===== src/rtl/apb_csr_master.sv =====
// APB requester for the ALU CSR slave; optional watchdog under APB_CSR_MASTER_TIMEOUT_EN.
// Latency: SETUP one cycle after accept, response pulse 3+k cycles after accept (k = slave waits).
// Backpressure: cmd_ready only in IDLE, including the response cycle; one command in flight.
module apb_csr_master #(
  parameter int ADDR_WIDTH     = 3,
  parameter int DATA_WIDTH     = 32,
  parameter int TIMEOUT_CYCLES = 16
) (
  input  logic                  clk,
  input  logic                  rst_n,
  input  logic                  cmd_valid,
  output logic                  cmd_ready,
  input  logic                  cmd_write,
  input  logic [ADDR_WIDTH-1:0] cmd_addr,
  input  logic [DATA_WIDTH-1:0] cmd_wdata,
  output logic                  rsp_valid,
  output logic [DATA_WIDTH-1:0] rsp_rdata,
  output logic                  rsp_err,
  output logic                  rsp_timeout,
  output logic [ADDR_WIDTH-1:0] apb_addr,
  output logic                  apb_sel,
  output logic                  apb_en,
  output logic                  apb_write,
  output logic [DATA_WIDTH-1:0] apb_wdata,
  input  logic                  apb_ready,
  input  logic [DATA_WIDTH-1:0] apb_rdata,
  input  logic                  apb_slv_err
);

  if (TIMEOUT_CYCLES < 2) begin : g_bad_timeout
    $error("apb_csr_master: TIMEOUT_CYCLES must be at least 2");
  end

  typedef enum logic [1:0] {
    S_IDLE,
    S_SETUP,
    S_ACCESS
  } state_t;

  state_t state;

  // Returning to IDLE together with the response lets a new command overlap rsp_valid.
  assign cmd_ready = (state == S_IDLE);

`ifdef APB_CSR_MASTER_TIMEOUT_EN
  localparam int CNT_W = $clog2(TIMEOUT_CYCLES + 1);
  localparam logic [CNT_W-1:0] CNT_LAST = CNT_W'(TIMEOUT_CYCLES);

  logic [CNT_W-1:0] acc_cnt;
  logic             timeout_q;

  assign rsp_timeout = timeout_q;
`else
  assign rsp_timeout = 1'b0;
`endif

  always_ff @(posedge clk or negedge rst_n) begin
    if (!rst_n) begin
      state     <= S_IDLE;
      apb_sel   <= 1'b0;
      apb_en    <= 1'b0;
      apb_write <= 1'b0;
      apb_addr  <= '0;
      apb_wdata <= '0;
      rsp_valid <= 1'b0;
      rsp_rdata <= '0;
      rsp_err   <= 1'b0;
`ifdef APB_CSR_MASTER_TIMEOUT_EN
      acc_cnt   <= '0;
      timeout_q <= 1'b0;
`endif
    end else begin
      rsp_valid <= 1'b0;
      case (state)
        S_IDLE: begin
`ifdef APB_CSR_MASTER_TIMEOUT_EN
          acc_cnt <= '0;
`endif
          if (cmd_valid) begin
            apb_write <= cmd_write;
            apb_addr  <= cmd_addr;
            apb_wdata <= cmd_wdata;
            apb_sel   <= 1'b1;
            state     <= S_SETUP;
          end
        end
        S_SETUP: begin
          apb_en <= 1'b1;
          state  <= S_ACCESS;
`ifdef APB_CSR_MASTER_TIMEOUT_EN
          acc_cnt <= CNT_W'(1);
`endif
        end
        S_ACCESS: begin
          if (apb_ready) begin
            apb_sel   <= 1'b0;
            apb_en    <= 1'b0;
            rsp_valid <= 1'b1;
            rsp_err   <= apb_slv_err;
            rsp_rdata <= apb_write ? '0 : apb_rdata;
`ifdef APB_CSR_MASTER_TIMEOUT_EN
            timeout_q <= 1'b0;
`endif
            state     <= S_IDLE;
          end
`ifdef APB_CSR_MASTER_TIMEOUT_EN
          // A ready slave in the last allowed cycle still wins over the abort.
          else if (acc_cnt == CNT_LAST) begin
            apb_sel   <= 1'b0;
            apb_en    <= 1'b0;
            rsp_valid <= 1'b1;
            rsp_err   <= 1'b1;
            rsp_rdata <= '0;
            timeout_q <= 1'b1;
            state     <= S_IDLE;
          end else begin
            acc_cnt <= acc_cnt + 1'b1;
          end
`endif
        end
        default: begin
          apb_sel <= 1'b0;
          apb_en  <= 1'b0;
          state   <= S_IDLE;
        end
      endcase
    end
  end

endmodule


===== config.mk =====
export PLATFORM = asap7
export DESIGN_NAME = apb_csr_master
export DESIGN_NICKNAME = d
export VERILOG_FILES = /design/src/rtl/apb_csr_master.sv
export SDC_FILE = /design/constraint.sdc
export NUM_CORES = 1
export LEC_CHECK = 0
export ABC_AREA = 1
export BUFFER_PORTS_ARGS = -buffer_cell BUFx4_ASAP7_75t_R
export CORE_UTILIZATION = 50
export CORNER = BC
export DETAILED_ROUTE_END_ITERATION = 7
export PLACE_DENSITY = 0.8
export SKIP_LAST_GASP = 1
export SYNTH_ARGS = -nofsm -noshare
export SYNTH_HDL_FRONTEND = slang
export SYNTH_SLANG_ARGS = --single-unit

===== constraint.sdc =====
# times in ps, capacitances in fF
create_clock -name clk -period 270 [get_ports clk]
set_clock_uncertainty 20 [all_clocks]
set_input_delay 54 -clock clk [delete_from_list [all_inputs] [get_ports clk]]
set_output_delay 54 -clock clk [all_outputs]
set_load 0.5 [all_outputs]

==> results.py, run 1 <==
metrics = {
    "critical_path": {
        "crit_path_end_kind": "primary output",
        "path_class": "reg -> out",
        "critPathArrivalTime_ps": 151,
        "rrSetupSlack_ps": 67,
        "cp-start-kind": "flip-flop",
        "cp_max_fo": 4,
        "worstPathRequired_ps": 196,
    },
    "yosys": {
        "synth_top_cell_by_area": "DFFASRHQNx1",
        "seq_area_frac_synth_pct": 50.45,
        "syn_avg_cell_area_um2": 0.1404,
        "synth_top_area_share_pct": 50.45,
        "synth_seq_cells": 74,
        "ys_warn_count": 1,
        "yosysMostFrequentCell": "OAI21x1",
        "netlist_area_um2": 55.61,
        "ys_types": 15,
        "netlist_instances": 396,
        "synth_area_leaders": "DFFASRHQNx1 (50%), OAI21x1 (29%), INVx1 (9.0%)",
        "ys_top_cells_by_count": "OAI21x1 (139), INVx1 (115), DFFASRHQNx1 (74), NAND2x1 (34), BUFx2 (18)",
        "postSynth.asyncResetShare_pct": 100.0,
        "synthFlopType": "DFFASRHQNx1",
    },
    "clock_tree": {
        "clkLatencyLatePin_ps": 47,
        "cts_buffer_depth": 2,
        "tritoncts": "built",
        "cts.sinks": 74,
        "path_clk_slew_ps": 25,
        "cts_setup_buffers": 0,
        "h-tree-depth": 3,
        "cts_buffers": 9,
        "cts-root-buf": "BUFx2",
    },
    "place": {
        "gp_congestion": 0.5361,
        "dp_cells": 672,
        "pre_cts_slack_ps": 76.17,
        "port-buffer-count": 145,
        "place_hpwl_um": 848.7,
    },
    "power_and_ir_drop": {
        "p_sw_share_pct": 38.17,
        "clkPwrFrac_pct": 12.9,
        "intPower_mw": 1.417,
        "p_per_area_nw_per_um2": 28740,
        "p_switching_mw": 0.8748,
        "power_frac_comb_pct": 54.3,
        "p_leak_nw": 35.46,
        "vdd_drop_max_mv": 10.74,
        "pwr-share-seq_pct": 32.8,
        "finalPower_mw": 2.292,
    },
    "routing": {
        "drt_first_iter_violations": 140,
        "drc": 0,
        "vias": 4281,
        "vias_per_cell": 5.793,
        "post_drt_wl_per_cell_um": 1.632,
        "routed-wl-m3_um": 559,
        "antenna_left": 0,
        "wl_m4_um": 155,
        "firstDrtPassIters": 4,
        "m2Wirelength_um": 426,
        "postRouteWirelength_um": 1206,
    },
    "timing": {
        "tightest_slew_ps": 207.0,
        "hold_ws_ps": -5.170,
        "min_period_over_period_pct": 83.43,
        "max_freq_ghz": 4.439,
        "period_minus_slack_ps": 225.3,
        "drv_slew": 0,
        "final.setup.tns_ps": 0,
        "timing_hold_violations_final": 3,
        "setup_viol": 0,
        "slew_headroom_pct": 35.32,
        "rsz0062_at_grt": "false",
        "worst_slack_ps": 44.75,
    },
    "cells_and_area": {
        "area.growth.synth_to_final_pct": 43.37,
        "fill_cells": 490,
        "instances_no_fill": 739,
        "n_antenna_cell": 0,
        "fin_nets": 732,
        "regArea_um2": 28.05,
        "multi_input_area_um2": 19.97,
        "drive_gt1_share_pct": 33.63,
        "post-route-util_pct": 74.17,
    },
    "grt": {
        "first_global_vias": 4104,
        "grt.total_usage_pct": 9.508,
        "grt_max_degree": 75,
        "gr-total-overflow": 0,
        "grt_pass1_wl_um": 1972,
    },
    "die": {
        "design.core.area_um2": 107.5,
        "rows": 38,
        "dieArea_um2": 157.4,
        "die_y_um": 12.55,
        "fp.dieW_um": 12.55,
        "pin_count": 147,
        "start_util_pct": 51.74,
    },
    "outcome": {
        "outcome": "finished with violations",
        "violations": "negative hold slack",
    },
    "run": {
        "maxCapViolations": 0,
    },
    "worst_hold_path": {
        "hold_path.class": "in -> async",
    },
}
[final timing paths]
kind | from | end | cells past startpoint
max | state[0] | cmd_ready | 3
max reg2reg | state[0] | apb_sel | 4
min | rst_n | rsp_rdata[0] | 1
min reg2reg | apb_sel | apb_sel | 1
max in group asynchronous | rst_n | rsp_rdata[3] | 1
min in group clk | apb_rdata[5] | rsp_rdata[5] | 3
[layer usage]
metal	vias up	GRT usage [%]	share of wire, %
M1	1641	-	-
M2	2258	22.20	35
M3	313	16.51	46
M4	69	4.734	13
M5	0	4.016	5.3
M6	0	0	0
M7	-	0	0
[cells in the final DEF (no fill, tap or decap)]
cell         synthesis  final
AOI21x1              2      2
BUFx12               0      3
BUFx2               18     62
BUFx3                3      5
BUFx4                0    145
BUFx6f               2      2
BUFx8                0      2
DFFASRHQNx1         74     74
INVx1              115    115
INVx3                1      1
NAND2x1             34     34
NAND2x2              2      2
NAND3x1              1      1
OA21x2               1      1
OAI21x1            139    139
TIEHIx1              1     74
TIELOx1              1      1
[timing repair]
item | 4_1_cts | 5_1_grt
endpoints found under the hold margin | 22 | 30
resized for setup | 0 | 0
hold buffers | 22 | 30
[state kept, by name, summed over array words and instances, names as in the netlist]
signal,count
rsp_rdata,32
rsp_valid,1
rsp_err,1
apb_write,1
apb_en,1
apb_wdata,32
state,2
apb_addr,3
apb_sel,1
[per-stage QoR]
step / area [um2] / hold WS (ps)
after global routing: 79.72 / 0.09863
after global placement: 74.15 / 19.71
final: 79.72 / -5.170
after CTS: 77.54 / 0.06614
after floorplan: 58.80 / 17.10
after detailed placement: 74.15 / 20.20
[critical path, cell delays in order, from the launching register on]
cell and delay (ps):
DFFASRHQNx1 61, NAND2x2 17, INVx3 8, BUFx4 19
[kinds of logic after synthesis]
logic type / count (synthesis) / share of synthesized area (%)
other: 2 / 0.1573
DFF: 74 / 50.45
buffers and inverters: 141 / 13.48
AOI/OAI and AO/OA: 142 / 29.76
and+or+nand+nor: 37 / 6.162
[power by group through the flow]
stage | registers (mW) | logic, mW | clock network [mW]
4_1_cts | 0.752 | 1.25 | 0.297
2_1_floorplan | 0.754 | 0.804 | 0
3_3_place_gp | 0.763 | 1.22 | 0
5_1_grt | 0.761 | 1.31 | 0.310
6_report | 0.751 | 1.25 | 0.295
3_5_place_dp | 0.766 | 1.24 | 0
[layout make-up]
| type | instances | share of cell area [%] |
|---|---|---|
| clock buffers | 15 | 2.231 |
| inverters | 116 | 6.401 |
| multi-input cells | 179 | 25.05 |
| flip-flops and latches | 74 | 35.19 |
| well taps | 76 | 2.780 |
| tie cells | 75 | 4.115 |
| repair buffers | 204 | 24.23 |
Power figures use the tool's default switching activity.
==> run 2: changes to the inputs <==
--- a/config.mk
+++ b/config.mk
@@ -7,10 +7,10 @@
 export LEC_CHECK = 0
 export ABC_AREA = 1
 export BUFFER_PORTS_ARGS = -buffer_cell BUFx4_ASAP7_75t_R
-export CORE_UTILIZATION = 50
+export CORE_UTILIZATION = 47
 export CORNER = BC
 export DETAILED_ROUTE_END_ITERATION = 7
-export PLACE_DENSITY = 0.8
+export PLACE_DENSITY = 0.78
 export SKIP_LAST_GASP = 1
 export SYNTH_ARGS = -nofsm -noshare
 export SYNTH_HDL_FRONTEND = slang
==> constraint.sdc (replaced) <==
# times in ps, capacitances in fF
create_clock -name clk -period 205 [get_ports clk]
set_clock_uncertainty 20 [all_clocks]
set_input_delay 41 -clock clk [delete_from_list [all_inputs] [get_ports clk]]
set_output_delay 41 -clock clk [all_outputs]
set_load 0.5 [all_outputs]
==> run 2 against run 1 <==
  * The flow now finishes without violations
  * Utilization down 0.92 points
  * Sequential cell count unchanged
  * Register-to-register slack got worse by 57 ps
  * Combinational power increased by 37%
  * Largest cell class unchanged
  * Largest power group unchanged
  * Highest routed layer unchanged
==> results.py, run 2 (synthesis results as in run 1) <==
metrics = {
    "timing": {
        "tightest_slew_ps": 82.98,
        "slew_headroom_pct": 74.07,
        "rsz0062_at_grt": "false",
        "drv_slew": 0,
        "max_freq_ghz": 5.033,
        "final.setup.tns_ps": 0,
        "period_minus_slack_ps": 198.7,
        "worst_slack_ps": 6.326,
        "setup_viol": 0,
        "timing_hold_violations_final": 0,
        "min_period_over_period_pct": 96.91,
    },
    "die": {
        "start_util_pct": 48.90,
        "design.core.area_um2": 113.7,
        "pin_count": 147,
        "fp.dieW_um": 12.88,
        "dieArea_um2": 165.8,
        "die_y_um": 12.88,
        "rows": 39,
    },
    "power_and_ir_drop": {
        "p_sw_share_pct": 38.06,
        "intPower_mw": 1.914,
        "p_per_area_nw_per_um2": 37100,
        "p_leak_nw": 38.13,
        "power_frac_comb_pct": 55.3,
        "finalPower_mw": 3.090,
        "pwr-share-seq_pct": 32.0,
        "vdd_drop_max_mv": 14.88,
        "clkPwrFrac_pct": 12.6,
        "p_switching_mw": 1.176,
    },
    "clock_tree": {
        "cts_buffer_depth": 2,
        "path_clk_slew_ps": 17,
        "cts.sinks": 74,
        "clkLatencyLatePin_ps": 46,
        "h-tree-depth": 3,
        "cts_resized": 0,
        "cts-root-buf": "BUFx4",
        "cts_buffers": 9,
        "tritoncts": "built",
    },
    "critical_path": {
        "worstPathCellList": "NAND2x2 -> INVx3 -> BUFx4",
        "critPathArrivalTime_ps": 138,
        "crit_family": "flip-flops",
        "worstPathRequired_ps": 144,
        "cp_slowest_stage_delay_ps": 51,
        "cp_slowest_cell": "DFFASRHQNx1",
        "cp-start-kind": "flip-flop",
        "r2r_end": "rsp_rdata[4]",
        "r2r_start": "state[1]",
        "path_class": "reg -> out",
        "cp_max_fo": 2,
        "cp_num_buf_inv": 2,
        "rrSetupSlack_ps": 10,
        "worst-r2r-cell-count": 6,
        "crit_path_end_kind": "primary output",
        "crit_cells": 3,
        "startpoint": "state[0]",
    },
    "worst_hold_path": {
        "hold_path.class": "in -> reg",
        "holdPathEnd": "apb_wdata[14]",
        "min_path_cells": 4,
        "hold_start": "cmd_wdata[14]",
    },
    "cells_and_area": {
        "reg_top3": "apb_wdata (32), rsp_rdata (32), apb_addr (3)",
        "multi_input_area_um2": 19.97,
        "drive_gt1_share_pct": 37.50,
        "layout_common_cells": "BUFx4 (154), OAI21x1 (139), INVx1 (115)",
        "area.growth.synth_to_final_pct": 49.82,
        "fill_cells": 527,
        "n_antenna_cell": 0,
        "regArea_um2": 28.05,
        "layout_commonest_cell": "BUFx4",
        "fin_nets": 772,
    },
    "routing": {
        "drc": 0,
        "vias_per_cell": 5.781,
        "post_drt_wl_per_cell_um": 1.657,
        "drt_first_iter_violations": 60,
        "vias": 4521,
        "firstDrtPassIters": 3,
        "antenna_left": 0,
        "postRouteWirelength_um": 1296,
    },
    "place": {
        "gp_congestion": 0.5270,
        "pre_cts_slack_ps": 24.73,
        "port-buffer-count": 145,
        "place_hpwl_um": 909.1,
    },
    "grt": {
        "grt_max_degree": 37,
        "grt.total_usage_pct": 9.733,
        "grt_pass1_wl_um": 2108,
        "first_global_vias": 4387,
        "gr-total-overflow": 0,
    },
    "run": {
        "maxCapViolations": 0,
    },
    "outcome": {
        "outcome": "finished clean",
    },
}
[run 2: cell types whose count changed in the layout (fill, tap and decap cells not counted)]
cell / before / now
BUFx12: 3 / 0
BUFx2: 62 / 84
BUFx3: 5 / 8
BUFx4: 145 / 154
BUFx6f: 2 / 9
BUFx8: 2 / 4
INVx3: 1 / 2
[run 2: repair_timing]
action | in CTS | in global routing
hold endpoints to repair | 102 | 8
setup endpoints to repair | 1 | 1
hold buffers | 74 | 8
pin swaps | 0 | 1
setup buffers | 2 | 2
[run 2: worst max-delay path by stage]
stage / end / slack (ps)
6_report: cmd_ready / 6
5_1_grt: cmd_ready / 2
4_1_cts: cmd_ready / 1
3_5_place_dp: rsp_rdata[3] / 25
3_3_place_gp: rsp_rdata[10] / 27
2_1_floorplan: rsp_rdata[0] / 25
[run 2: metrics by stage]
step                      instance area (um2)  util, %  instances  hold slack (ps)
final                                   83.31    73.26        782            1.316
after global placement                  75.15    66.08        680            19.44
after global routing                    83.31    73.26        782          0.07758
after CTS                               82.55    72.59        772           0.2184
after floorplan                         58.80        -        469            4.097
after detailed placement                75.15    66.08        680            20.42
[run 2: area by class of cell]
cell class | instances | share of cell area, %
well taps | 78 | 2.730
clock inverters | 1 | 0.08750
multi-input cells | 179 | 23.98
flip-flops and latches | 74 | 33.67
clock buffers | 15 | 2.118
tie cells | 75 | 3.938
repair buffers | 244 | 27.35
inverters | 116 | 6.125
[run 2: power by group through the flow]
stage          combinational, mW  sequential (mW)  clock [mW]
2_1_floorplan               1.06            0.993           0
3_3_place_gp                1.64             1.01           0
3_5_place_dp                1.65             1.01           0
4_1_cts                     1.70            0.991       0.393
5_1_grt                     1.80             1.00       0.408
6_report                    1.71            0.990       0.391
[run 2: tightest hold or removal path: stages]
cell and delay [ps]:
BUFx2 10, BUFx4 17, INVx1 7, OAI21x1 6
[run 2: routing by layer]
| layer | global-route usage, % | up-vias | routed length [um] |
|---|---|---|---|
| M2 | 21.48 | 2414 | 452 |
| M6 | 0 | 0 | 0 |
| M4 | 4.930 | 77 | 173 |
| M1 | - | 1722 | - |
| M3 | 18.54 | 308 | 608 |
| M7 | 0 | - | 0 |
| M5 | 3.144 | 0 | 62 |
==> run 3: changes to the inputs <==
--- a/config.mk
+++ b/config.mk
@@ -5,9 +5,9 @@
 export SDC_FILE = /design/constraint.sdc
 export NUM_CORES = 1
 export LEC_CHECK = 0
-export ABC_AREA = 1
+export ABC_AREA = 0
 export BUFFER_PORTS_ARGS = -buffer_cell BUFx4_ASAP7_75t_R
-export CORE_UTILIZATION = 47
+export CORE_UTILIZATION = 46
 export CORNER = BC
 export DETAILED_ROUTE_END_ITERATION = 7
 export PLACE_DENSITY = 0.78
==> run 3 against run 2 <==
  * Global-route usage is 0.72 points lower
  * Critical path type unchanged
  * Largest power group unchanged
  * Via count is 11% lower
  * Sequential cell count stayed put
  * Count of clock-buffer cells in the layout is 1 lower
  * Register-to-register slack better by 2 ps
  * Synthesized cell count is 11% lower
==> results.py, run 3 <==
metrics = {
    "routing": {
        "vias": 4006,
        "antenna_left": 0,
        "postRouteWirelength_um": 1177,
        "post_drt_wl_per_cell_um": 1.639,
        "vias_per_cell": 5.579,
        "drt_first_iter_violations": 60,
        "firstDrtPassIters": 3,
        "drc": 0,
    },
    "cells_and_area": {
        "layout_common_cells": "BUFx4 (146), BUFx2 (75), INVx1 (74), DFFASRHQNx1 (74), TIEHIx1 (74)",
        "reg_top3": "apb_wdata (32), rsp_rdata (32), apb_addr (3)",
        "instances_no_fill": 718,
        "fill_cells": 551,
        "drive_gt1_share_pct": 48.13,
        "post-route-util_pct": 71.18,
        "layout_commonest_cell": "BUFx4",
        "fin_nets": 711,
        "area.growth.synth_to_final_pct": 51.00,
        "n_antenna_cell": 0,
    },
    "yosys": {
        "ys_types": 17,
        "postSynth.asyncResetShare_pct": 100.0,
        "netlist_area_um2": 50.40,
        "synth_top_area_share_pct": 55.66,
        "synth-adder-area-share_pct": 0,
        "synth_seq_cells": 74,
        "synth_comb_area_leader": "simple AND/OR/NAND/NOR gates",
        "seq_area_frac_synth_pct": 55.66,
        "synth-xor-area-share_pct": 0,
        "yosys.area_share.simple_pct": 18.86,
        "netlist_instances": 351,
        "synth_compound_area_share_pct": 13.77,
        "synthFlopType": "DFFASRHQNx1",
        "ys_warn_count": 1,
        "synth_area_leaders": "DFFASRHQNx1 (56%), OA21x2 (6.9%), AO21x1 (6.4%)",
        "syn_avg_cell_area_um2": 0.1436,
        "synth_top_cell_by_area": "DFFASRHQNx1",
        "ys_top_cells_by_count": "DFFASRHQNx1 (74), INVx1 (74), AO21x1 (37), NOR2x1 (36)",
    },
    "grt": {
        "first_global_vias": 3977,
        "grt.total_usage_pct": 9.015,
        "grt_pass1_wl_um": 1782,
        "gr-total-overflow": 0,
        "grt_max_degree": 37,
    },
    "timing": {
        "min_period_over_period_pct": 97.06,
        "max_freq_ghz": 5.026,
        "tightest_slew_ps": 128.1,
        "drv_slew": 0,
        "timing_hold_violations_final": 0,
        "setup_viol": 0,
        "period_minus_slack_ps": 199.0,
        "worst_slack_ps": 6.019,
        "slew_headroom_pct": 59.97,
        "final.setup.tns_ps": 0,
    },
    "outcome": {
        "outcome": "finished clean",
    },
    "critical_path": {
        "crit_path_end_kind": "primary output",
        "critPathArrivalTime_ps": 138,
        "path_class": "reg -> out",
        "cp-start-kind": "flip-flop",
        "worstPathRequired_ps": 144,
        "cp_max_fo": 2,
    },
    "power_and_ir_drop": {
        "p_sw_share_pct": 30.60,
        "p_leak_nw": 38.54,
        "pwr-share-seq_pct": 36.5,
        "p_per_area_nw_per_um2": 39300,
        "p_switching_mw": 0.9155,
        "power_frac_comb_pct": 52.4,
        "vdd_drop_max_mv": 14.37,
        "clkPwrFrac_pct": 11.0,
        "intPower_mw": 2.076,
    },
    "clock_tree": {
        "cts.sinks": 74,
        "clkLatencyLatePin_ps": 46,
        "cts_buffer_depth": 2,
        "h-tree-depth": 3,
        "cts-root-buf": "BUFx2",
        "path_clk_slew_ps": 25,
        "tritoncts": "built",
        "cts_buffers": 9,
    },
    "worst_hold_path": {
        "hold_path.class": "in -> reg",
    },
    "die": {
        "rows": 38,
        "die_y_um": 12.47,
        "design.core.area_um2": 106.9,
        "pin_count": 147,
        "start_util_pct": 47.14,
        "fp.dieW_um": 12.47,
        "dieArea_um2": 155.4,
    },
    "place": {
        "port-buffer-count": 145,
        "gp_congestion": 0.5426,
        "dp_cells": 633,
        "pre_cts_slack_ps": 29.02,
        "place_hpwl_um": 824.7,
    },
    "run": {
        "maxCapViolations": 0,
    },
}
[run 3: cell count changes in the layout (fill, tap and decap cells not counted), moves of 34 or more]
cell,before,now
NOR2x1,0,36
OAI21x1,139,2
OR3x1,0,34
INVx1,115,74
AO21x1,0,37
[run 3: cell type report]
type	count	area (um2)	share of cell area, %
clock buffers	14	1.385	1.820
clock inverters	1	0.08748	0.1149
inverters	74	3.237	4.253
multi-input cells	179	16.45	21.61
flip-flops and latches	74	28.05	36.86
well taps	76	2.216	2.912
tie cells	75	3.281	4.310
repair buffers	225	21.40	28.12
[run 3: worst paths after layout]
| check | slack, ps | endpoint | start | depth (start not counted) |
|---|---|---|---|---|
| hold / removal | 3 | apb_addr[1] | cmd_addr[1] | 3 |
| min in group asynchronous | 11 | apb_wdata[22] | rst_n | 4 |
| max in group asynchronous | 97 | rsp_rdata[12] | rst_n | 4 |
| hold reg to reg | 29 | apb_sel | apb_sel | 2 |
| setup / recovery | 6 | apb_write | apb_write | 3 |
| setup reg to reg | 11 | rsp_rdata[27] | state[1] | 4 |
[run 3: cell families (layout without fill, tap and decap cells)]
logic type,count (synthesis),in the layout
DFF,74,74
other,2,75
buffers and inverters,96,314
and+or+nand+nor,106,106
AOI/OAI and AO/OA,73,73
[run 3: routing by layer]
metal / vias to the layer above / track usage (%) / routed length, um
M1: 1565 / - / -
M2: 2052 / 18.17 / 381
M3: 292 / 18.21 / 575
M4: 97 / 3.560 / 130
M5: 0 / 4.602 / 90
M6: 0 / 0 / 0
M7: - / 0 / 0
[run 3: power by group through the flow]
stage | registers [mW] | clock network (mW) | logic (mW)
detailed placement | 1.11 | 0 | 1.50
global placement | 1.11 | 0 | 1.49
finish | 1.09 | 0.330 | 1.57
CTS | 1.09 | 0.333 | 1.54
global route | 1.11 | 0.349 | 1.64
floorplan | 1.10 | 0 | 0.936
[run 3: repair_timing]
action                                  4_1_cts  5_1_grt
cloned                                        0        1
setup buffers                                 2        4
hold buffers                                 41       23
endpoints found under the hold margin        75       23
gates resized for setup                       3        1
endpoints found under the setup margin        2        2
[run 3: critical path: stages, from the launching register on]
cell         delay, ps
DFFASRHQNx1         49
BUFx10              21
INVx1                6
BUFx4               17
[run 3: metrics by stage]
step	total power, mW	area (um2)	hold slack [ps]
floorplan	2.033	53.60	4.097
global placement	2.594	69.31	27.88
detailed placement	2.612	69.31	27.96
CTS	2.963	74.01	0.002401
global route	3.100	76.11	-0.1850
finish	2.991	76.11	2.900
